Note: the PDK is modified. The flow below ran on IHP SG13G2 with a modified .lib file, in which the cells' delays, pin capacitances and power were randomly rescaled. The results are therefore not those of the original IHP SG13G2. The other PDK files (.lef, .gds, wire RC) are unchanged.

===== src/rtl/issue_scoreboard.sv =====
// rtl/issue_scoreboard.sv - register scoreboard with hazard stall, flush FSM and stall counter
module issue_scoreboard #(
  parameter int CNT_W = 16
) (
  input  logic             clk,
  input  logic             rst,
  input  logic             issue_valid_i,
  input  logic [4:0]       rs1_address_i,
  input  logic [4:0]       rs2_address_i,
  input  logic             rs1_used_i,
  input  logic             rs2_used_i,
  input  logic [4:0]       rd_address_i,
  input  logic             rd_write_i,
  input  logic             wb_valid_i,
  input  logic [4:0]       wb_rd_i,
  input  logic             flush_i,
  output logic             stall_o,
  output logic [31:0]      pending_o,
  output logic [1:0]       state_o,
  output logic [CNT_W-1:0] stall_cycles_o
);

  localparam logic [1:0] ST_RUN   = 2'd0;
  localparam logic [1:0] ST_STALL = 2'd1;
  localparam logic [1:0] ST_FLUSH = 2'd2;

  logic [31:0]      pending_q;
  logic [31:0]      pending_d;
  logic [31:0]      wb_mask;
  logic [31:0]      set_mask;
  logic [31:0]      visible;
  logic [1:0]       state_q;
  logic [1:0]       state_d;
  logic [CNT_W-1:0] stall_cycles_q;
  logic             hazard;
  logic             accept;

  // Writeback bypass: a register retiring this cycle no longer blocks issue.
  always_comb begin
    wb_mask = '0;
    if (wb_valid_i) wb_mask[wb_rd_i] = 1'b1;
    visible = pending_q & ~wb_mask;
    hazard  = issue_valid_i &
              ((rs1_used_i & visible[rs1_address_i]) |
               (rs2_used_i & visible[rs2_address_i]) |
               (rd_write_i & visible[rd_address_i]));
  end

  // Compute the next pending vector; set beats same-cycle clear, flush beats both.
  always_comb begin
    accept   = issue_valid_i & ~stall_o;
    set_mask = '0;
    if (accept && rd_write_i) set_mask[rd_address_i] = 1'b1;
    set_mask[0] = 1'b0;
    if (flush_i) pending_d = '0;
    else         pending_d = (pending_q & ~wb_mask) | set_mask;
    pending_d[0] = 1'b0;
  end

  // Pending register; x0 is never tracked.
  always_ff @(posedge clk) begin
    if (rst) pending_q <= '0;
    else     pending_q <= pending_d;
  end

  // FSM state register.
  always_ff @(posedge clk) begin
    if (rst) state_q <= ST_RUN;
    else     state_q <= state_d;
  end

  // FSM next state; flush overrides every transition.
  always_comb begin
    state_d = ST_RUN;
    if (flush_i) begin
      state_d = ST_FLUSH;
    end else begin
      case (state_q)
        ST_RUN:   state_d = hazard ? ST_STALL : ST_RUN;
        ST_STALL: state_d = hazard ? ST_STALL : ST_RUN;
        ST_FLUSH: state_d = ST_RUN;
        default:  state_d = ST_RUN;
      endcase
    end
  end

  // FSM outputs; stall reacts combinationally to hazard and flush.
  always_comb begin
    stall_o = hazard | (state_q == ST_FLUSH) | flush_i;
    state_o = state_q;
  end

  // Saturating count of stalled cycles.
  always_ff @(posedge clk) begin
    if (rst)
      stall_cycles_q <= '0;
    else if (stall_o && (stall_cycles_q != {CNT_W{1'b1}}))
      stall_cycles_q <= stall_cycles_q + 1'b1;
  end

  assign pending_o      = {pending_q[31:1], 1'b0};
  assign stall_cycles_o = stall_cycles_q;

endmodule


===== config.mk =====
export PLATFORM = ihp-sg13g2
export DESIGN_NAME = issue_scoreboard
export DESIGN_NICKNAME = d
export VERILOG_FILES = /design/src/rtl/issue_scoreboard.sv
export SDC_FILE = /design/constraint.sdc
export NUM_CORES = 1
export LEC_CHECK = 0
export BUFFER_PORTS_ARGS = -buffer_cell sg13g2_buf_2
export CORE_UTILIZATION = 45
export DETAILED_ROUTE_END_ITERATION = 10
export GPL_TIMING_DRIVEN = 0
export LIB_FILES = /design/modified/sg13g2_stdcell_typ_1p20V_25C.lib
export PLACE_DENSITY_LB_ADDON = 0.3
export SYNTH_ARGS = -nofsm -noshare
export SYNTH_HDL_FRONTEND = slang
export SYNTH_SLANG_ARGS = --single-unit

===== constraint.sdc =====
create_clock -name clk -period 3.61 [get_ports clk]
set_input_delay 0.361 -clock clk [delete_from_list [all_inputs] [get_ports clk]]
set_output_delay 0.361 -clock clk [all_outputs]
set_load 0.1 [all_outputs]

===== ihp-sg13g2_excerpts/config.mk =====
# Some lines of ihp-sg13g2/config.mk
# The design's config.mk overrides what is set with ?=.
export DONT_USE_CELLS += \
sg13g2_lgcp_1 \
sg13g2_sighold \
sg13g2_slgcp_1 \
sg13g2_dfrbp_2
export CORE_MARGIN ?= 17.5
export PLACE_DENSITY ?= 0.65
export MIN_ROUTING_LAYER    ?= Metal2
export MAX_ROUTING_LAYER    ?= Metal5

===== ihp-sg13g2_excerpts/tech.lef =====
# Some lines of ihp-sg13g2/lef/sg13g2_tech.lef
LAYER Metal2
  TYPE ROUTING ;
  DIRECTION VERTICAL ;
  PITCH 0.48 ;
  WIDTH 0.20 ;
END Metal2
LAYER Metal3
  TYPE ROUTING ;
  DIRECTION HORIZONTAL ;
  PITCH 0.42 ;
  WIDTH 0.20 ;
END Metal3
LAYER Metal4
  TYPE ROUTING ;
  DIRECTION VERTICAL ;
  PITCH 0.48 ;
  WIDTH 0.20 ;
END Metal4
LAYER Metal5
  TYPE ROUTING ;
  DIRECTION HORIZONTAL ;
  PITCH 0.42 ;
  WIDTH 0.20 ;
END Metal5
# Some lines of ihp-sg13g2/lef/sg13g2_stdcell.lef
SITE CoreSite
  CLASS CORE ;
  SIZE 0.48 BY 3.78 ;
END CoreSite

===== ihp-sg13g2_excerpts/setRC.tcl =====
# Some lines of ihp-sg13g2/setRC.tcl
# kohm/um and pF/um, for estimates until the routed wires are extracted.
set_layer_rc -layer Metal2 -resistance 2.53519E-03 -capacitance 1.69121E-04
set_layer_rc -layer Metal3 -resistance 1.54329E-03 -capacitance 1.82832E-04
set_layer_rc -layer Metal4 -resistance 6.31424E-04 -capacitance 1.66454E-04
set_layer_rc -layer Metal5 -resistance 6.84051E-04 -capacitance 8.57431E-05
set_wire_rc -signal -resistance 2.07259E-03 -capacitance 1.73072E-04
set_wire_rc -clock -resistance 2.48603E-03 -capacitance 1.44812E-04

===== ihp-sg13g2_excerpts/modified/cells.lib =====
/* modified .lib (not the original values) */
/* An excerpt, not the whole library; the values are the modified ones that the flow read. Cells:
   for some kinds of gate, the type with the most total area after synthesis of run 1. It also
   covers part of the worst setup path after synthesis of run 1. Delay tables are given for some
   arcs of that path, cut to the rows and columns near its slews and loads. Of an arc's conditions,
   only those that set its delay on the path are kept. Further tables are examples, with their first
   few index points only. Everything else is left out. */
/* /design/modified/sg13g2_stdcell_typ_1p20V_25C.lib (modified) */
library (sg13g2_stdcell_typ_1p20V_25C) {
  delay_model : table_lookup;
  capacitive_load_unit (1,pf);
  leakage_power_unit : "1pW";
  time_unit : "1ns";
  voltage_unit : "1V";
  nom_voltage : 1.2;
  power_lut_template (POWER_7x7ds1) {
    variable_1 : input_transition_time;
    variable_2 : total_output_net_capacitance;
  }
  lu_table_template (TIMING_DELAY_7x7ds1) {
    variable_1 : input_net_transition;
    variable_2 : total_output_net_capacitance;
  }
  power_lut_template (passive_POWER_7x1ds1) {
    variable_1 : input_transition_time;
  }
  cell (sg13g2_a21oi_1) {
    area : 9.072;
    cell_leakage_power : 41.2117;
    pin (Y) {
      direction : "output";
      function : "!((A1*A2)+B1)";
    }
    pin (A1) {
      direction : "input";
      capacitance : 0.00220016;
    }
    pin (A2) {
      direction : "input";
      capacitance : 0.00222613;
    }
    pin (B1) {
      direction : "input";
      capacitance : 0.00210115;
    }
  }
  cell (sg13g2_a22oi_1) {
    area : 10.8486;
    pin (Y) {
      direction : "output";
      function : "!((A1*A2)+(B1*B2))";
      timing () {
        related_pin : "B1";
        timing_sense : negative_unate;
        timing_type : combinational;
        when : "(A1 * !A2)";
        cell_fall (TIMING_DELAY_7x7ds1) {
          index_1 ("0.0186, 0.0966");
          index_2 ("0.001, 0.0234");
          values ( \
            "0.0369321, 0.124572", \
            "0.0611695, 0.159588" \
          );
        }
      }
    }
    pin (A1) {
      direction : "input";
      capacitance : 0.00226564;
    }
    pin (A2) {
      direction : "input";
      capacitance : 0.00225985;
    }
    pin (B1) {
      direction : "input";
      capacitance : 0.00221765;
    }
    pin (B2) {
      direction : "input";
      capacitance : 0.00220123;
    }
  }
  cell (sg13g2_and2_1) {
    area : 9.072;
    cell_leakage_power : 96.327;
    pin (X) {
      direction : "output";
      function : "(A*B)";
      timing () {
        related_pin : "B";
        timing_sense : positive_unate;
        timing_type : combinational;
        cell_fall (TIMING_DELAY_7x7ds1) {
          index_1 ("0.0186, 0.0966");
          index_2 ("0.001, 0.0234");
          values ( \
            "0.0460836, 0.0884738", \
            "0.0730244, 0.116263" \
          );
        }
      }
    }
    pin (A) {
      direction : "input";
      capacitance : 0.00223745;
    }
    pin (B) {
      direction : "input";
      capacitance : 0.00223179;
    }
  }
  cell (sg13g2_buf_1) {
    area : 7.2576;
    cell_leakage_power : 38.6109;
    pin (X) {
      direction : "output";
      function : "A";
    }
    pin (A) {
      direction : "input";
      capacitance : 0.00174281;
    }
  }
  cell (sg13g2_buf_2) {
    area : 9.072;
    pin (X) {
      direction : "output";
      function : "A";
      timing () {
        related_pin : "A";
        timing_sense : positive_unate;
        timing_type : combinational;
        cell_rise (TIMING_DELAY_7x7ds1) {
          index_1 ("0.0186, 0.0966, 0.174");
          index_2 ("0.001, 0.0468");
          values ( \
            "0.0409299, 0.0921275", \
            "0.0682611, 0.120248", \
            "0.0859451, 0.139013" \
          );
        }
      }
    }
    pin (A) {
      direction : "input";
      capacitance : 0.00201683;
    }
  }
  cell (sg13g2_dfrbpq_1) {
    area : 48.9888;
    cell_leakage_power : 301.204;
    pin (Q) {
      direction : "output";
      function : "IQ";
      timing () {
        related_pin : "CLK";
        timing_sense : non_unate;
        timing_type : rising_edge;
        cell_rise (TIMING_DELAY_7x7ds1) {
          index_1 ("0.0186, 0.0966, 0.174");
          index_2 ("0.001, 0.0234, 0.039");
          values ( \
            "0.109418, 0.155089, 0.18541", \
            "0.135718, 0.181791, 0.212194", \
            "0.153686, 0.199675, 0.23007" \
          );
        }
      }
    }
    pin (CLK) {
      direction : "input";
      capacitance : 0.00235423;
      internal_power () {
        rise_power (passive_POWER_7x1ds1) {
          index_1 ("0.0186, 0.0966, 0.174");
          values ( \
            "0.0113782, 0.0109803, 0.0110075" \
          );
        }
      }
    }
    pin (D) {
      direction : "input";
      capacitance : 0.00120668;
    }
    pin (RESET_B) {
      direction : "input";
      capacitance : 0.00432366;
    }
    ff (IQ,IQN) {
      clear : "RESET_B'";
      clocked_on : "CLK";
      next_state : "D";
    }
  }
  cell (sg13g2_inv_1) {
    area : 5.4432;
    cell_leakage_power : 35.2818;
    pin (Y) {
      direction : "output";
      function : "!(A)";
      timing () {
        related_pin : "A";
        timing_sense : negative_unate;
        timing_type : combinational;
        cell_rise (TIMING_DELAY_7x7ds1) {
          index_1 ("0.0186, 0.0966, 0.174");
          index_2 ("0.001, 0.0234");
          values ( \
            "0.0213873, 0.0882928", \
            "0.0414267, 0.132474", \
            "0.0514377, 0.167471" \
          );
        }
      }
    }
    pin (A) {
      direction : "input";
      capacitance : 0.00189252;
    }
  }
  cell (sg13g2_mux2_1) {
    area : 18.144;
    cell_leakage_power : 86.2186;
    pin (X) {
      direction : "output";
      function : "(!S*A0)+(S*A1)";
      internal_power () {
        related_pin : "S";
        rise_power (POWER_7x7ds1) {
          index_1 ("0.0186, 0.0966");
          index_2 ("0.001, 0.0234");
          values ( \
            "0.00953061, 0.00993024", \
            "0.0094347, 0.00981407" \
          );
        }
      }
    }
    pin (A0) {
      direction : "input";
      capacitance : 0.00225225;
    }
    pin (A1) {
      direction : "input";
      capacitance : 0.00233653;
    }
    pin (S) {
      direction : "input";
      capacitance : 0.00409075;
    }
  }
  cell (sg13g2_mux4_1) {
    area : 38.1024;
    pin (X) {
      direction : "output";
      function : "(A0*(!S0*!S1))+(A1*(S0*!S1))+(A2*(!S0*S1))+(A3*(S0*S1))";
      timing () {
        related_pin : "A0";
        timing_sense : positive_unate;
        timing_type : combinational;
        cell_fall (TIMING_DELAY_7x7ds1) {
          index_1 ("0.0186, 0.0966");
          index_2 ("0.001, 0.0234, 0.039");
          values ( \
            "0.126485, 0.188965, 0.220315", \
            "0.151678, 0.214464, 0.245474" \
          );
        }
      }
    }
    pin (A0) {
      direction : "input";
      capacitance : 0.00225374;
    }
    pin (A1) {
      direction : "input";
      capacitance : 0.00223539;
    }
    pin (A2) {
      direction : "input";
      capacitance : 0.00225265;
    }
    pin (A3) {
      direction : "input";
      capacitance : 0.00230268;
    }
    pin (S0) {
      direction : "input";
      capacitance : 0.00668151;
    }
    pin (S1) {
      direction : "input";
      capacitance : 0.00406462;
    }
  }
  cell (sg13g2_nand3_1) {
    area : 9.072;
    cell_leakage_power : 67.1323;
    pin (Y) {
      direction : "output";
      function : "!(A*B*C)";
      timing () {
        related_pin : "C";
        timing_sense : negative_unate;
        timing_type : combinational;
        cell_fall (TIMING_DELAY_7x7ds1) {
          index_1 ("0.0186, 0.0966, 0.174");
          index_2 ("0.001, 0.0234, 0.039");
          values ( \
            "0.0457209, 0.15401, 0.228354", \
            "0.0663143, 0.17901, 0.253753", \
            "0.0799112, 0.200146, 0.275874" \
          );
        }
      }
      internal_power () {
        related_pin : "C";
        rise_power (POWER_7x7ds1) {
          index_1 ("0.0186, 0.0966, 0.174");
          index_2 ("0.001, 0.0234");
          values ( \
            "0.00179284, 0.00180193", \
            "0.001631, 0.0017206", \
            "0.00167665, 0.0016776" \
          );
        }
      }
    }
    pin (A) {
      direction : "input";
      capacitance : 0.00207343;
    }
    pin (B) {
      direction : "input";
      capacitance : 0.00216683;
    }
    pin (C) {
      direction : "input";
      capacitance : 0.002145;
    }
  }
  cell (sg13g2_nor2_1) {
    area : 7.2576;
    cell_leakage_power : 30.6817;
    pin (Y) {
      direction : "output";
      function : "!(A+B)";
    }
    pin (A) {
      direction : "input";
      capacitance : 0.00264539;
    }
    pin (B) {
      direction : "input";
      capacitance : 0.00253958;
    }
  }
  cell (sg13g2_nor2b_2) {
    area : 12.7008;
    pin (Y) {
      direction : "output";
      function : "!(A+!B_N)";
      timing () {
        related_pin : "B_N";
        timing_sense : positive_unate;
        timing_type : combinational;
        cell_rise (TIMING_DELAY_7x7ds1) {
          index_1 ("0.0186, 0.0966, 0.174");
          index_2 ("0.001, 0.0468, 0.078");
          values ( \
            "0.0730583, 0.199003, 0.282515", \
            "0.108423, 0.234478, 0.318255", \
            "0.131902, 0.258694, 0.342439" \
          );
        }
      }
    }
    pin (A) {
      direction : "input";
      capacitance : 0.00493434;
    }
    pin (B_N) {
      direction : "input";
      capacitance : 0.00233201;
    }
  }
  cell (sg13g2_o21ai_1) {
    area : 9.072;
    cell_leakage_power : 55.7216;
    pin (Y) {
      direction : "output";
      function : "!((A1+A2)*B1)";
      timing () {
        related_pin : "B1";
        timing_sense : negative_unate;
        timing_type : combinational;
        when : "(!A1 * A2)";
        cell_fall (TIMING_DELAY_7x7ds1) {
          index_1 ("0.0186, 0.0966, 0.174");
          index_2 ("0.001, 0.0234, 0.039");
          values ( \
            "0.0180142, 0.0739984, 0.111914", \
            "0.030278, 0.0972939, 0.13578", \
            "0.0367903, 0.117208, 0.158305" \
          );
        }
      }
    }
    pin (A1) {
      direction : "input";
      capacitance : 0.0028321;
    }
    pin (A2) {
      direction : "input";
      capacitance : 0.0028061;
    }
    pin (B1) {
      direction : "input";
      capacitance : 0.00269609;
    }
  }
  cell (sg13g2_or4_1) {
    area : 14.5152;
    cell_leakage_power : 43.4381;
    pin (X) {
      direction : "output";
      function : "(A+B+C+D)";
      timing () {
        related_pin : "A";
        timing_sense : positive_unate;
        timing_type : combinational;
        cell_rise (TIMING_DELAY_7x7ds1) {
          index_1 ("0.0186, 0.0966");
          index_2 ("0.001, 0.0234, 0.039");
          values ( \
            "0.0574175, 0.116612, 0.15417", \
            "0.0940355, 0.1531, 0.19067" \
          );
        }
      }
    }
    pin (A) {
      direction : "input";
      capacitance : 0.00175974;
    }
    pin (B) {
      direction : "input";
      capacitance : 0.00169806;
    }
    pin (C) {
      direction : "input";
      capacitance : 0.00167579;
    }
    pin (D) {
      direction : "input";
      capacitance : 0.00161996;
    }
  }
  cell (sg13g2_tiehi) {
    area : 7.2576;
    cell_leakage_power : 40.6463;
    pin (L_HI) {
      direction : "output";
      function : "1";
    }
  }
  cell (sg13g2_xnor2_1) {
    area : 14.5152;
    cell_leakage_power : 77.9068;
    pin (Y) {
      direction : "output";
      function : "!(A^B)";
      timing () {
        related_pin : "A";
        timing_sense : non_unate;
        timing_type : combinational;
        cell_rise (TIMING_DELAY_7x7ds1) {
          index_1 ("0.0186, 0.0966");
          index_2 ("0.001, 0.0234, 0.039");
          values ( \
            "0.0337256, 0.115577, 0.171335", \
            "0.0508014, 0.135521, 0.191505" \
          );
        }
      }
    }
    pin (A) {
      direction : "input";
      capacitance : 0.00404769;
    }
    pin (B) {
      direction : "input";
      capacitance : 0.00366358;
    }
  }
}

(results with the modified .lib)
# Cells and area after synthesis of run 1, for the excerpt's cell types
# synth_cell_usage
lib_cell	count	area_um2
dfrbpq_1	49	2400.5
nand3_1	66	598.8
mux2_1	23	417.3
and2_1	38	344.7
o21ai_1	29	263.1
a21oi_1	27	244.9
nor2_1	33	239.5
buf_1	29	210.5
mux4_1	4	152.4
buf_2	15	136.1
inv_1	24	130.6
a22oi_1	8	86.8
or4_1	2	29.0
nor2b_2	2	25.4
xnor2_1	1	14.5
tiehi	1	7.3
other types (18)	164	1676.5
total	515	6977.9

# Slew, load and delay along the worst setup path after synthesis of run 1
# Ideal clock, no wire load.
# synth_path_start
path_kind	input to output
port_arrival_ns	0.3610
# synth_arcs
lib_cell	pins	edges	input_slew_ns	output_load_pF	cell_delay_ns
buf_8	A to X	rise to rise	0.0000	0.0145	0.0380
nor2b_2	B_N to Y	rise to rise	0.0146	0.0067	0.0869
buf_8	A to X	rise to rise	0.0436	0.0175	0.0544
nand3_1	C to Y	rise to fall	0.0171	0.0084	0.0811
and2_1	B to X	fall to fall	0.0756	0.0022	0.0681
mux4_1	A0 to X	fall to fall	0.0198	0.0022	0.1302
a221oi_1	A1 to Y	fall to rise	0.0285	0.0028	0.1187
o21ai_1	B1 to Y	rise to fall	0.0993	0.0022	0.0340
a221oi_1	B2 to Y	fall to rise	0.0240	0.0020	0.1116
buf_2	A to X	rise to rise	0.0901	0.0130	0.0796
a22oi_1	B1 to Y	rise to fall	0.0298	0.0047	0.0552
buf_2	A to X	fall to fall	0.0568	0.1187	0.1617
# synth_capture
arrival_time_ns	1.3804
required_ns	3.2490
setup_slack_ns	1.8686

(results with the modified .lib)
==> results of run 1 <==
==> cells in the final DEF (no fill, tap or decap), drive strengths merged <==
cell	n
and2	38
nand4	28
nor2	35
nand2	39
a21o	4
or2	3
xnor2	1
tiehi	49
o21ai	29
inv	24
or3	1
a22oi	8
tielo	1
a221oi	10
buf	146
mux2	23
nor2b	28
mux4	4
and4	5
or4	2
and3	6
nor3	7
nand3b	5
dfrbpq	49
nor4	1
nand2b	19
a21oi	29
nand3	66
==> flip-flops by register name, summed over array words and instances, names as in the netlist <==
register        cells
pending_q          31
stall_cycles_o     16
state_o             2
==> metal layers <==
metal	global-route usage, %	up-vias	share of wire, %
Metal1	-	2067	-
Metal2	24.0	1930	46
Metal3	16.3	273	46
Metal4	0.779	12	8.0
Metal5	0	-	0.44
==> cell type report <==
cell class	instances	area, sq um
sequential	49	2400
timing repair buffer	81	700
clock buffer	16	232
tie	50	363
inverter	24	131
buffer	49	446
fill	899	6720
multi-input combinational	391	3990
==> final timing paths <==
check	end	slack [ns]	depth (start not counted)
worst max-delay path	stall_o	1.47	14
worst min-delay path	state_o[0]$_SDFF_PP0_	0.19	1
worst max register to register	stall_cycles_o[3]$_SDFFE_PP0P_	2.18	13
worst min register to register	state_o[0]$_SDFF_PP0_	0.19	1
==> metrics by stage <==
stage / power (mW) / utilization [%] / hold WS, ns / cell area [sq um]
2_1_floorplan: 0.858 / - / 0.392 / 7330
3_3_place_gp: 0.889 / 52.7 / 0.182 / 7890
3_5_place_dp: 0.896 / 53.6 / 0.185 / 8030
4_1_cts: 1.13 / 55.1 / 0.191 / 8260
5_1_grt: 1.17 / 55.1 / 0.214 / 8260
6_report: 1.13 / 55.1 / 0.189 / 8260
==> critical path, stage by stage <==
cell and delay [ns]:
sg13g2_buf_2 0.04, sg13g2_nor2b_2 0.08, sg13g2_buf_2 0.08, sg13g2_buf_8 0.06, sg13g2_buf_1 0.10, sg13g2_nand3_1 0.13
sg13g2_nand4_1 0.07, sg13g2_nand4_1 0.12, sg13g2_or4_1 0.19, sg13g2_or4_1 0.18, sg13g2_a21oi_1 0.08, sg13g2_a22oi_1 0.07
sg13g2_buf_2 0.07, sg13g2_buf_2 0.14
==> where the power goes <==
group	internal (mW)	total [mW]	switching [mW]
clock network	0.110	0.232	0.122
registers	0.761	0.763	0.00252
logic	0.0396	0.129	0.0896
==> logic make-up after synthesis <==
| family | share of synthesized area (%) |
|---|---|
| xor+xnor | 0.208 |
| compound gates | 11.7 |
| mux | 8.16 |
| flops | 34.4 |
| buf+inv | 8.27 |
| other cells | 0.208 |
| simple gates | 37.0 |
==> tab_implementation.tex, run 1 <==
\begin{tabular}{lr}
\hline
Metric & Value \\
\hline
\multicolumn{2}{l}{\textbf{Worst setup path}} \\
\quad Worst endpoint data arrival time & between 1.5 and 2 ns \\
\quad Max Fanout on Critical Path & 8 \\
\quad Critical Path Source Type & primary input \\
\quad Path type of the worst setup path & in2out \\
\quad Crit path required time & about 3.3 ns \\
\quad Critical Path Source & wb\_valid\_i \\
\quad Reg-to-reg critical path startpoint & pending\_q[23]\$\_SDFF\_PP0\_ \\
\quad Crit. End Element & output pin \\
\multicolumn{2}{l}{\textbf{Clock tree}} \\
\quad Hold-fix buffer count after cts & 0 \\
\quad Clock tree from TritonCTS & built \\
\quad Deepest level of the CTS H-tree & 3 \\
\quad PostCTS Resize Cnt & 0 \\
\quad Clock Latency Late Sink & 0.16 ns \\
\quad Post-CTS Setup Repair Bufs & 0 \\
\quad Clock Root Buffer & sg13g2\_buf\_4 \\
\quad Worst-path clk slew & about 0.03 ns \\
\quad Clock sink count & between 40 and 50 \\
\quad Number of buffers inserted during clock tree synthesis & 9 \\
\quad Clk buf depth & 2 \\
\multicolumn{2}{l}{\textbf{Yosys}} \\
\quad Synth cell count leaders & sg13g2\_nand3\_1 (66), sg13g2\_dfrbpq\_1 (49), sg13g2\_nand2\_1 (39) \\
\quad Post-Synthesis Cells & 515 \\
\quad Syn\_area\_per\_cell & 13.5 sq um \\
\quad Synth top area share & roughly a third \\
\quad Flip-flop cell with the highest count after synthesis & sg13g2\_dfrbpq\_1 \\
\quad Count leader, synth & sg13g2\_nand3\_1 \\
\quad Netlist cell types & 34 \\
\quad Fraction of the yosys area taken by sequential cells & between 30\% and 40\% \\
\quad Post-synthesis sequential element count & 49 \\
\quad Largest area contributor in the netlist & sg13g2\_dfrbpq\_1 \\
\quad Synth warn & 1 \\
\quad Top cells by area in the synthesized netlist & sg13g2\_dfrbpq\_1 (34\%), sg13g2\_nand3\_1 (8.6\%), sg13g2\_mux2\_1 (6.0\%), sg13g2\_and2\_1 (4.9\%), sg13g2\_nand4\_1 (4.4\%) \\
\quad Synthesized area & 6980 sq um \\
\multicolumn{2}{l}{\textbf{Floorplan}} \\
\quad Boundary Pins & $\sim$80 \\
\quad Vertical extent of the die & 160 um \\
\quad Initial Utilization & between 40\% and 50\% \\
\quad Row count & 32 \\
\quad Die area & 25400 sq um \\
\quad Die outline width & between 150 and 200 um \\
\quad Core region area & between 10000 and 15000 sq um \\
\quad Number of well taps & 0 \\
\multicolumn{2}{l}{\textbf{Detailed routing}} \\
\quad Metal3 routed WL & 8.64 mm \\
\quad Wire length the detailed router placed on Metal2 & about 8.6 mm \\
\quad Number of detailed-route iterations in the first pass & 5 \\
\quad Final antenna-violating net count & 0 \\
\quad Via count & approximately 4300 \\
\quad DR WL Metal4 & between 1.5 and 2 mm \\
\quad Post-route DRC violation count & 0 \\
\quad WL/cell & between 20 and 30 um \\
\quad Via density & 6.49 \\
\quad Drt first-iter violations & approximately 460 \\
\quad Total Wirelength & approximately 19 mm \\
\multicolumn{2}{l}{\textbf{Worst hold path}} \\
\quad Worst hold start & state\_o[1]\$\_SDFF\_PP0\_ \\
\quad Class of the worst hold path & reg2reg \\
\multicolumn{2}{l}{\textbf{Placed design}} \\
\quad Worst slack after detailed placement & around 1.5 ns \\
\quad PortBufs & 62 \\
\quad Total placed cells including tap cells & around 640 \\
\quad Routability Congestion & around 0.54 \\
\quad HPWL after DPL & between 15 and 20 mm \\
\multicolumn{2}{l}{\textbf{Final layout}} \\
\quad Fin nets & a little under 700 \\
\quad Share of post-route cells with drive strength above 1 & about 16\% \\
\quad Synth-to-layout area growth & 18.4\% \\
\quad Final non-filler cell total & 660 \\
\quad Antenna diode instance count & 0 \\
\multicolumn{2}{l}{\textbf{GRT}} \\
\quad Antenna violations before repair & 0 \\
\quad Number of global-route vias before repair & between 4000 and 5000 \\
\quad Pin count of the biggest net entering global routing & 9 \\
\quad Total grt overflow & 0 \\
\quad Wire length of the first global-routing pass & 29.2 mm \\
\quad Total routing resource utilization after global routing & 10.0\% \\
\multicolumn{2}{l}{\textbf{Timing}} \\
\quad Unrepaired setup endpoints after global routing & no \\
\quad TNS Setup & 0 ns \\
\quad Max-slew violations & 0 \\
\quad Crit share post-route & approximately 59\% \\
\quad Maximum clock frequency & around 0.47 GHz \\
\quad Max-fanout violation count & 0 \\
\quad Worst slew slack as a fraction of its limit & around 91\% \\
\quad Fin. Hold Viols & 0 \\
\quad Worst slew pin tran & about 0.22 ns \\
\quad Final worst path period need & around 2.1 ns \\
\quad Setup skew after layout & 0.0101 ns \\
\quad Setup-failing EPs final & 0 \\
\quad Post-layout worst setup margin & approximately 1.5 ns \\
\multicolumn{2}{l}{\textbf{Power and ir drop}} \\
\quad Power density over the cells & about 140 nW/um\^{}2 \\
\quad Worst supply voltage drop on vdd & 0.00195 V \\
\quad Cell leakage power & about 290 nW \\
\multicolumn{2}{l}{\textbf{Status}} \\
\quad Run status & complete, no violations \\
\multicolumn{2}{l}{\textbf{Run}} \\
\quad Number of violations of the max-capacitance limit & 0 \\
\hline
\end{tabular}
(Power assumes the default switching activity.)
==> inputs of run 2 (changes only) <==
--- a/config.mk
+++ b/config.mk
@@ -5,6 +5,7 @@
 export SDC_FILE = /design/constraint.sdc
 export NUM_CORES = 1
 export LEC_CHECK = 0
+export ABC_AREA = 1
 export BUFFER_PORTS_ARGS = -buffer_cell sg13g2_buf_2
 export CORE_UTILIZATION = 45
 export DETAILED_ROUTE_END_ITERATION = 10
==> constraint.sdc (replaced) <==
create_clock -name clk -period 1.9 [get_ports clk]
set_input_delay 0.19 -clock clk [delete_from_list [all_inputs] [get_ports clk]]
set_output_delay 0.19 -clock clk [all_outputs]
set_load 0.1 [all_outputs]
(results with the modified .lib)
==> tab_implementation.tex, run 2 <==
\begin{tabular}{lr}
\hline
Metric & Value \\
\hline
\multicolumn{2}{l}{\textbf{Status}} \\
\quad Run status & complete, no violations \\
\multicolumn{2}{l}{\textbf{Timing}} \\
\quad TNS Setup & 0 ns (unchanged) \\
\quad Max-fanout violation count & 0 (unchanged) \\
\quad Max-slew violations & 0 (unchanged) \\
\quad Setup-failing EPs final & 0 (unchanged) \\
\quad Fin. Hold Viols & 0 (unchanged) \\
\quad Worst slew pin tran & 0.278 ns (+0.0595 ns) \\
\quad Final worst path period need & roughly 1.8 ns \\
\quad Unrepaired setup endpoints after global routing & no \\
\quad Crit share post-route & between 90\% and 100\% \\
\quad Setup skew after layout & 0.00582 ns (-0.00425 ns) \\
\quad Maximum clock frequency & about 0.57 GHz \\
\quad Worst slew slack as a fraction of its limit & 88.9\% (-2.4 points) \\
\quad Post-layout worst setup margin & 0.142 ns (-1.33 ns) \\
\multicolumn{2}{l}{\textbf{Final layout}} \\
\quad Fraction of the core area covered by cells at the end of the flow & 55.6\% (+0.50 points) \\
\quad Share of post-route cells with drive strength above 1 & 20.6\% (+4.8 points) \\
\quad Most common cell after layout, fill and taps aside & sg13g2\_nand2\_1 \\
\quad Commonest cells after routing, fill and taps aside & sg13g2\_nand2\_1 (122), sg13g2\_o21ai\_1 (111), sg13g2\_inv\_1 (97) \\
\quad Fin nets & 790 (+16\%) \\
\quad Max reg flops & 31 (unchanged) \\
\quad Register ranked first by flip-flop count & pending\_q \\
\quad Synth-to-layout area growth & 18.0\% \\
\quad Antenna diode instance count & 0 (unchanged) \\
\quad Filler cells & 950 (+5.7\%) \\
\multicolumn{2}{l}{\textbf{Floorplan}} \\
\quad Vertical extent of the die & 161 um (+0.93\%) \\
\quad Die area & 25900 sq um (+1.9\%) \\
\quad Row count & 32 (unchanged) \\
\quad Die outline width & 161 um (+0.93\%) \\
\quad Number of well taps & 0 (unchanged) \\
\quad Core region area & 15200 sq um (+1.2\%) \\
\quad Boundary Pins & 79 (unchanged) \\
\quad Initial Utilization & 47.2\% (+0.57 points) \\
\multicolumn{2}{l}{\textbf{Placed design}} \\
\quad HPWL after DPL & 14.3 mm (-5.1\%) \\
\quad PortBufs & 65 (+4.8\%) \\
\quad Routability Congestion & 0.501 (-7.6\%) \\
\quad Worst slack after detailed placement & 0.151 ns (-1.36 ns) \\
\multicolumn{2}{l}{\textbf{Worst setup path}} \\
\quad Critical Path Source Type & primary input \\
\quad Max Fanout on Critical Path & 8 (unchanged) \\
\quad Reg-to-reg critical path startpoint & stall\_cycles\_o[1]\$\_SDFFE\_PP0P\_ \\
\quad Crit path required time & 1.71 ns (-1.54 ns) \\
\quad Crit. End Element & output pin \\
\quad Critical Path Source & wb\_rd\_i[1] \\
\quad Worst endpoint data arrival time & 1.57 ns (-0.20 ns) \\
\quad Depth of the worst register-to-register path & 19 (+6) \\
\quad Path type of the worst setup path & in2out \\
\multicolumn{2}{l}{\textbf{Detailed routing}} \\
\quad Number of detailed-route iterations in the first pass & 4 (-1) \\
\quad Via density & 5.55 (-14\%) \\
\quad Total Wirelength & 17.3 mm (-8.0\%) \\
\quad WL/cell & 22.6 um (-21\%) \\
\quad Post-route DRC violation count & 0 (unchanged) \\
\quad Final antenna-violating net count & 0 (unchanged) \\
\quad Drt first-iter violations & 277 (-40\%) \\
\quad Via count & 4260 (-0.51\%) \\
\multicolumn{2}{l}{\textbf{GRT}} \\
\quad Total grt overflow & 0 (unchanged) \\
\quad Pin count of the biggest net entering global routing & 9 (unchanged) \\
\quad Number of global-route vias before repair & 4220 (+0.24\%) \\
\quad Antenna violations before repair & 0 (unchanged) \\
\quad Wire length of the first global-routing pass & 27.2 mm (-6.8\%) \\
\quad Total routing resource utilization after global routing & 9.11\% (-0.90 points) \\
\multicolumn{2}{l}{\textbf{Clock tree}} \\
\quad PostCTS Resize Cnt & 0 (unchanged) \\
\quad Clock sink count & 49 (unchanged) \\
\quad Hold-fix buffer count after cts & 0 (unchanged) \\
\quad Clock Latency Late Sink & 0.16 ns (about the same) \\
\quad Deepest level of the CTS H-tree & 3 (unchanged) \\
\quad Clock Root Buffer & sg13g2\_buf\_4 \\
\quad Post-CTS Setup Repair Bufs & 0 (unchanged) \\
\quad Clock tree from TritonCTS & built \\
\quad Clk buf depth & 2 (unchanged) \\
\quad Number of buffers inserted during clock tree synthesis & 9 (unchanged) \\
\quad Worst-path clk slew & 0.03 ns (about the same) \\
\multicolumn{2}{l}{\textbf{Yosys}} \\
\quad Post-synthesis sequential element count & 49 (unchanged) \\
\quad Flip-flop cell with the highest count after synthesis & sg13g2\_dfrbpq\_1 \\
\quad Synth cell count leaders & sg13g2\_nand2\_1 (122), sg13g2\_o21ai\_1 (111), sg13g2\_inv\_1 (97) \\
\quad Count leader, synth & sg13g2\_nand2\_1 \\
\quad Top cells by area in the synthesized netlist & sg13g2\_dfrbpq\_1 (34\%), sg13g2\_o21ai\_1 (14\%), sg13g2\_nand2\_1 (12\%), sg13g2\_inv\_1 (7.4\%), sg13g2\_nor2\_1 (6.0\%) \\
\quad Fraction of the yosys area taken by sequential cells & 33.6\% (-0.81 points) \\
\quad Post-Synthesis Cells & 622 (+21\%) \\
\quad Synth warn & 1 (unchanged) \\
\quad Synthesized area & 7150 sq um (+2.4\%) \\
\quad Netlist cell types & 29 (-15\%) \\
\quad Largest area contributor in the netlist & sg13g2\_dfrbpq\_1 \\
\quad Synth top area share & 33.6\% (-0.81 points) \\
\quad Syn\_area\_per\_cell & 11.5 sq um (-15\%) \\
\multicolumn{2}{l}{\textbf{Power and ir drop}} \\
\quad Power density over the cells & 251 nW/um\^{}2 (+84\%) \\
\quad Power Total & 2.11 mW (+88\%) \\
\quad Worst supply voltage drop on vdd & 0.00444 V (+130\%) \\
\quad Cell leakage power & 294 nW (+0.38\%) \\
\multicolumn{2}{l}{\textbf{Worst hold path}} \\
\quad Hold depth & 2 (+1) \\
\quad Worst hold start & flush\_i \\
\quad Class of the worst hold path & in2reg \\
\multicolumn{2}{l}{\textbf{Run}} \\
\quad Number of violations of the max-capacitance limit & 0 (unchanged) \\
\hline
\end{tabular}
==> run 2: cell count changes in the layout (fill, tap and decap cells not counted), moves of 22 or more <==
| cell | before | now |
|---|---|---|
| sg13g2_and2_1 | 38 | 1 |
| sg13g2_inv_1 | 24 | 97 |
| sg13g2_mux2_1 | 23 | 0 |
| sg13g2_nand2_1 | 39 | 122 |
| sg13g2_nand3_1 | 66 | 44 |
| sg13g2_nand4_1 | 28 | 0 |
| sg13g2_nor2_1 | 33 | 59 |
| sg13g2_o21ai_1 | 29 | 111 |
==> run 2: metal layers <==
layer	GRT usage [%]	vias up	wire [um]
Metal5	0	-	13
Metal4	0.227	2	1090
Metal3	14.1	196	7590
Metal2	23.2	1876	8610
Metal1	-	2186	-
==> run 2: metrics by stage <==
step	area (sq um)	std cells	hold WS [ns]
floorplan	7490	670	0.237
global placement	8080	735	0.181
detailed placement	8200	751	0.183
CTS	8430	767	0.124
global route	8430	767	0.126
finish	8430	767	0.135
==> run 2: final timing paths <==
kind                                         end  slack (ns)
hold / removal             state_o[0]$_SDFF_PP0_        0.14
setup reg to reg  stall_cycles_o[8]$_SDFFE_PP0P_        0.52
setup / recovery                         stall_o        0.14
hold reg to reg            state_o[0]$_SDFF_PP0_        0.19
==> run 2: where the power goes <==
group	switching, mW	total [mW]	internal (mW)
combinational	0.172	0.237	0.0646
sequential	0.00425	1.45	1.45
clock	0.216	0.425	0.209
total	0.392	2.11	1.72
==> run 2: cell type report <==
type	instances	area [sq um]	share of cell area, %
inverters	113	673	7.98
flip-flops and latches	49	2400	28.5
plain buffers	38	450	5.34
tie cells	50	363	4.30
repair buffers	81	706	8.37
multi-input cells	420	3610	42.8
clock buffers	16	232	2.75
==> run 2: critical path, stage by stage <==
cell	delay, ns
sg13g2_buf_2	0.05
sg13g2_nand3_1	0.06
sg13g2_buf_1	0.15
sg13g2_o21ai_1	0.19
sg13g2_nor2_1	0.07
sg13g2_nor2_1	0.10
sg13g2_nand3_1	0.07
sg13g2_nor2_1	0.06
sg13g2_nand2_1	0.06
sg13g2_o21ai_1	0.06
sg13g2_o21ai_1	0.03
sg13g2_o21ai_1	0.13
sg13g2_nand2_1	0.07
sg13g2_buf_4	0.07
sg13g2_buf_4	0.06
sg13g2_buf_2	0.13
==> run 2: logic make-up after synthesis <==
family | Yosys count | synth area share [%]
flip-flops | 49 | 33.6
other | 2 | 0.203
buffers and inverters | 151 | 15.7
XOR/XNOR | 3 | 0.609
AO/OA/AOI/OAI | 125 | 16.4
AND/OR/NAND/NOR | 292 | 33.5
==> inputs of run 3 (changes only) <==
--- a/config.mk
+++ b/config.mk
@@ -5,7 +5,8 @@
 export SDC_FILE = /design/constraint.sdc
 export NUM_CORES = 1
 export LEC_CHECK = 0
-export ABC_AREA = 1
+export ABC_AREA = 0
+export ABC_CLOCK_PERIOD_IN_PS = 1900
 export BUFFER_PORTS_ARGS = -buffer_cell sg13g2_buf_2
 export CORE_UTILIZATION = 45
 export DETAILED_ROUTE_END_ITERATION = 10
(results with the modified .lib)
==> tab_implementation.tex, run 3 (synthesis gave the netlist of run 1 again) <==
\begin{tabular}{lr}
\hline
Metric & Value \\
\hline
\multicolumn{2}{l}{\textbf{Clock tree}} \\
\quad Hold-fix buffer count after cts & 0 (unchanged) \\
\quad Clock Root Buffer & sg13g2\_buf\_4 \\
\quad Clk buf depth & 2 (unchanged) \\
\quad Clock Latency Late Sink & 0.16 ns (about the same) \\
\quad Worst-path clk slew & 0.03 ns (about the same) \\
\quad Clock sink count & 49 (unchanged) \\
\quad Deepest level of the CTS H-tree & 3 (unchanged) \\
\quad Clock tree from TritonCTS & built \\
\quad Number of buffers inserted during clock tree synthesis & 9 (unchanged) \\
\multicolumn{2}{l}{\textbf{Timing}} \\
\quad Unrepaired setup endpoints after global routing & no \\
\quad Worst slew slack as a fraction of its limit & 91.4\% (+2.5 points) \\
\quad Final worst path period need & 1.77 ns (+0.0147 ns) \\
\quad Max-slew violations & 0 (unchanged) \\
\quad Max-fanout violation count & 0 (unchanged) \\
\quad Worst Hold Margin & 0.164 ns (+0.0291 ns) \\
\quad Fin. Hold Viols & 0 (unchanged) \\
\quad Maximum clock frequency & 0.564 GHz (-0.83\%) \\
\quad TNS Setup & 0 ns (unchanged) \\
\quad Crit share post-route & 93.3\% (+0.78 points) \\
\quad Worst slew pin tran & 0.216 ns (-0.0625 ns) \\
\quad Setup skew after layout & 0.00767 ns (+0.00185 ns) \\
\quad Setup-failing EPs final & 0 (unchanged) \\
\multicolumn{2}{l}{\textbf{Floorplan}} \\
\quad Row count & 32 (unchanged) \\
\quad Die outline width & 160 um (-0.92\%) \\
\quad Number of well taps & 0 (unchanged) \\
\quad Initial Utilization & 46.6\% (-0.57 points) \\
\quad Vertical extent of the die & 160 um (-0.92\%) \\
\quad Core region area & 15000 sq um (-1.1\%) \\
\quad Die area & 25400 sq um (-1.8\%) \\
\quad Boundary Pins & 79 (unchanged) \\
\multicolumn{2}{l}{\textbf{Final layout}} \\
\quad Synth-to-layout area growth & 18.6\% \\
\quad Antenna diode instance count & 0 (unchanged) \\
\quad Storage cell area & 2400 sq um (unchanged) \\
\quad Filler cells & 897 (-5.6\%) \\
\quad Share of post-route cells with drive strength above 1 & 15.7\% (-4.9 points) \\
\quad Fin nets & 685 (-13\%) \\
\quad Max reg flops & 31 (unchanged) \\
\quad Final design instance area without fill & 8270 sq um (-1.9\%) \\
\quad Combined area of the multi-input logic cells & 3990 sq um (+11\%) \\
\quad Register ranked first by flip-flop count & pending\_q \\
\quad Final non-filler cell total & 662 (-14\%) \\
\quad Most common cell after layout, fill and taps aside & sg13g2\_buf\_2 \\
\quad Commonest cells after routing, fill and taps aside & sg13g2\_buf\_2 (77), sg13g2\_nand3\_1 (66), sg13g2\_buf\_1 (50) \\
\multicolumn{2}{l}{\textbf{Placed design}} \\
\quad HPWL after DPL & 15.1 mm (+5.4\%) \\
\quad Total placed cells including tap cells & 644 (-14\%) \\
\quad Placed standard-cell area & 8030 sq um (-2.1\%) \\
\quad PortBufs & 62 (-4.6\%) \\
\quad Routability Congestion & 0.541 (+8.2\%) \\
\multicolumn{2}{l}{\textbf{Worst hold path}} \\
\quad Worst hold start & flush\_i \\
\quad Hold depth & 2 (unchanged) \\
\quad Worst hold path endpoint & state\_o[1]\$\_SDFF\_PP0\_ \\
\quad Class of the worst hold path & in2reg \\
\multicolumn{2}{l}{\textbf{Run}} \\
\quad Number of violations of the max-capacitance limit & 0 (unchanged) \\
\multicolumn{2}{l}{\textbf{Worst setup path}} \\
\quad Crit. End Element & output pin \\
\quad Max Fanout on Critical Path & 8 (unchanged) \\
\quad Reg-to-reg critical path startpoint & pending\_q[23]\$\_SDFF\_PP0\_ \\
\quad Crit path required time & 1.71 ns (about the same) \\
\quad Worst setup slack for register-to-register paths & 0.47 ns (-0.05 ns) \\
\quad Worst endpoint data arrival time & 1.58 ns (about the same) \\
\quad Depth of the worst register-to-register path & 13 (-6) \\
\quad Path type of the worst setup path & in2out \\
\quad Endpoint of the lowest-slack register-to-register path & stall\_cycles\_o[3]\$\_SDFFE\_PP0P\_ \\
\quad Critical Path Source Type & primary input \\
\multicolumn{2}{l}{\textbf{GRT}} \\
\quad Total grt overflow & 0 (unchanged) \\
\quad Total routing resource utilization after global routing & 10.0\% (+0.90 points) \\
\quad Wire length of the first global-routing pass & 29.2 mm (+7.3\%) \\
\quad Antenna violations before repair & 0 (unchanged) \\
\quad Number of global-route vias before repair & 4210 (-0.24\%) \\
\quad Pin count of the biggest net entering global routing & 9 (unchanged) \\
\multicolumn{2}{l}{\textbf{Detailed routing}} \\
\quad Drt first-iter violations & 516 (+86\%) \\
\quad WL/cell & 28.3 um (+26\%) \\
\quad Post-route DRC violation count & 0 (unchanged) \\
\quad Via count & 4262 (+0.047\%) \\
\quad Total Wirelength & 18.8 mm (+8.4\%) \\
\quad Final antenna-violating net count & 0 (unchanged) \\
\quad Via density & 6.44 (+16\%) \\
\quad Number of detailed-route iterations in the first pass & 5 (+1) \\
\multicolumn{2}{l}{\textbf{Power and ir drop}} \\
\quad Cell leakage power & 292 nW (-0.54\%) \\
\quad Worst supply voltage drop on vdd & 0.00374 V (-16\%) \\
\quad Power density over the cells & 258 nW/um\^{}2 (+3.0\%) \\
\multicolumn{2}{l}{\textbf{Status}} \\
\quad Run status & complete, no violations \\
\hline
\end{tabular}
## run 3: critical path, stage by stage
cell and delay [ns]:
sg13g2_buf_2 0.04, sg13g2_nor2b_2 0.08, sg13g2_buf_2 0.08, sg13g2_buf_8 0.06, sg13g2_buf_1 0.10, sg13g2_nand3_1 0.13, sg13g2_nand4_1 0.06, sg13g2_nand4_1 0.11
sg13g2_or4_1 0.19, sg13g2_or4_1 0.19, sg13g2_a21oi_1 0.08, sg13g2_a22oi_1 0.07, sg13g2_buf_2 0.07, sg13g2_buf_2 0.14
## run 3: area by class of cell
type | count | share of cell area, %
clock buffers | 16 | 2.81
flip-flops and latches | 49 | 29.0
multi-input cells | 391 | 48.2
repair buffers | 83 | 8.64
plain buffers | 49 | 5.39
inverters | 24 | 1.58
tie cells | 50 | 4.39
## run 3: power breakdown
group	switching, mW	internal (mW)
clock	0.232	0.209
sequential	0.00486	1.45
combinational	0.169	0.0753
total	0.406	1.73
## run 3: worst max-delay path by stage
stage	from	endpoint	slack, ns	cells after the start
after global placement	wb_rd_i[2]	stall_o	0.20	13
after detailed placement	wb_valid_i	stall_cycles_o[0]$_SDFFE_PP0P_	0.11	16
final	wb_valid_i	stall_o	0.13	14
after CTS	wb_valid_i	stall_o	0.14	14
after floorplan	wb_rd_i[1]	stall_cycles_o[6]$_SDFFE_PP0P_	0.43	14
after global routing	wb_valid_i	stall_o	0.03	14
## run 3: per-stage QoR
step                util [%]  total power, mW  setup WS (ns)
floorplan                  -             1.63          0.434
global placement        52.7             1.69          0.195
detailed placement      53.6             1.70          0.115
CTS                     55.1             2.14          0.142
global route            55.2             2.22         0.0318
finish                  55.2             2.14          0.128
## run 3: routing by layer
metal | share of wire [%] | global-route usage [%] | vias up | wire [um]
Metal5 | 0.61 | 0 | - | 115
Metal4 | 8.4 | 0.779 | 17 | 1570
Metal3 | 46 | 16.3 | 284 | 8590
Metal2 | 45 | 24.0 | 1888 | 8470
Metal1 | - | - | 2073 | -
## run 3: timing repair
action,CTS,global route
gates resized for setup,0,0
setup buffers,0,2
setup endpoints to repair,0,1
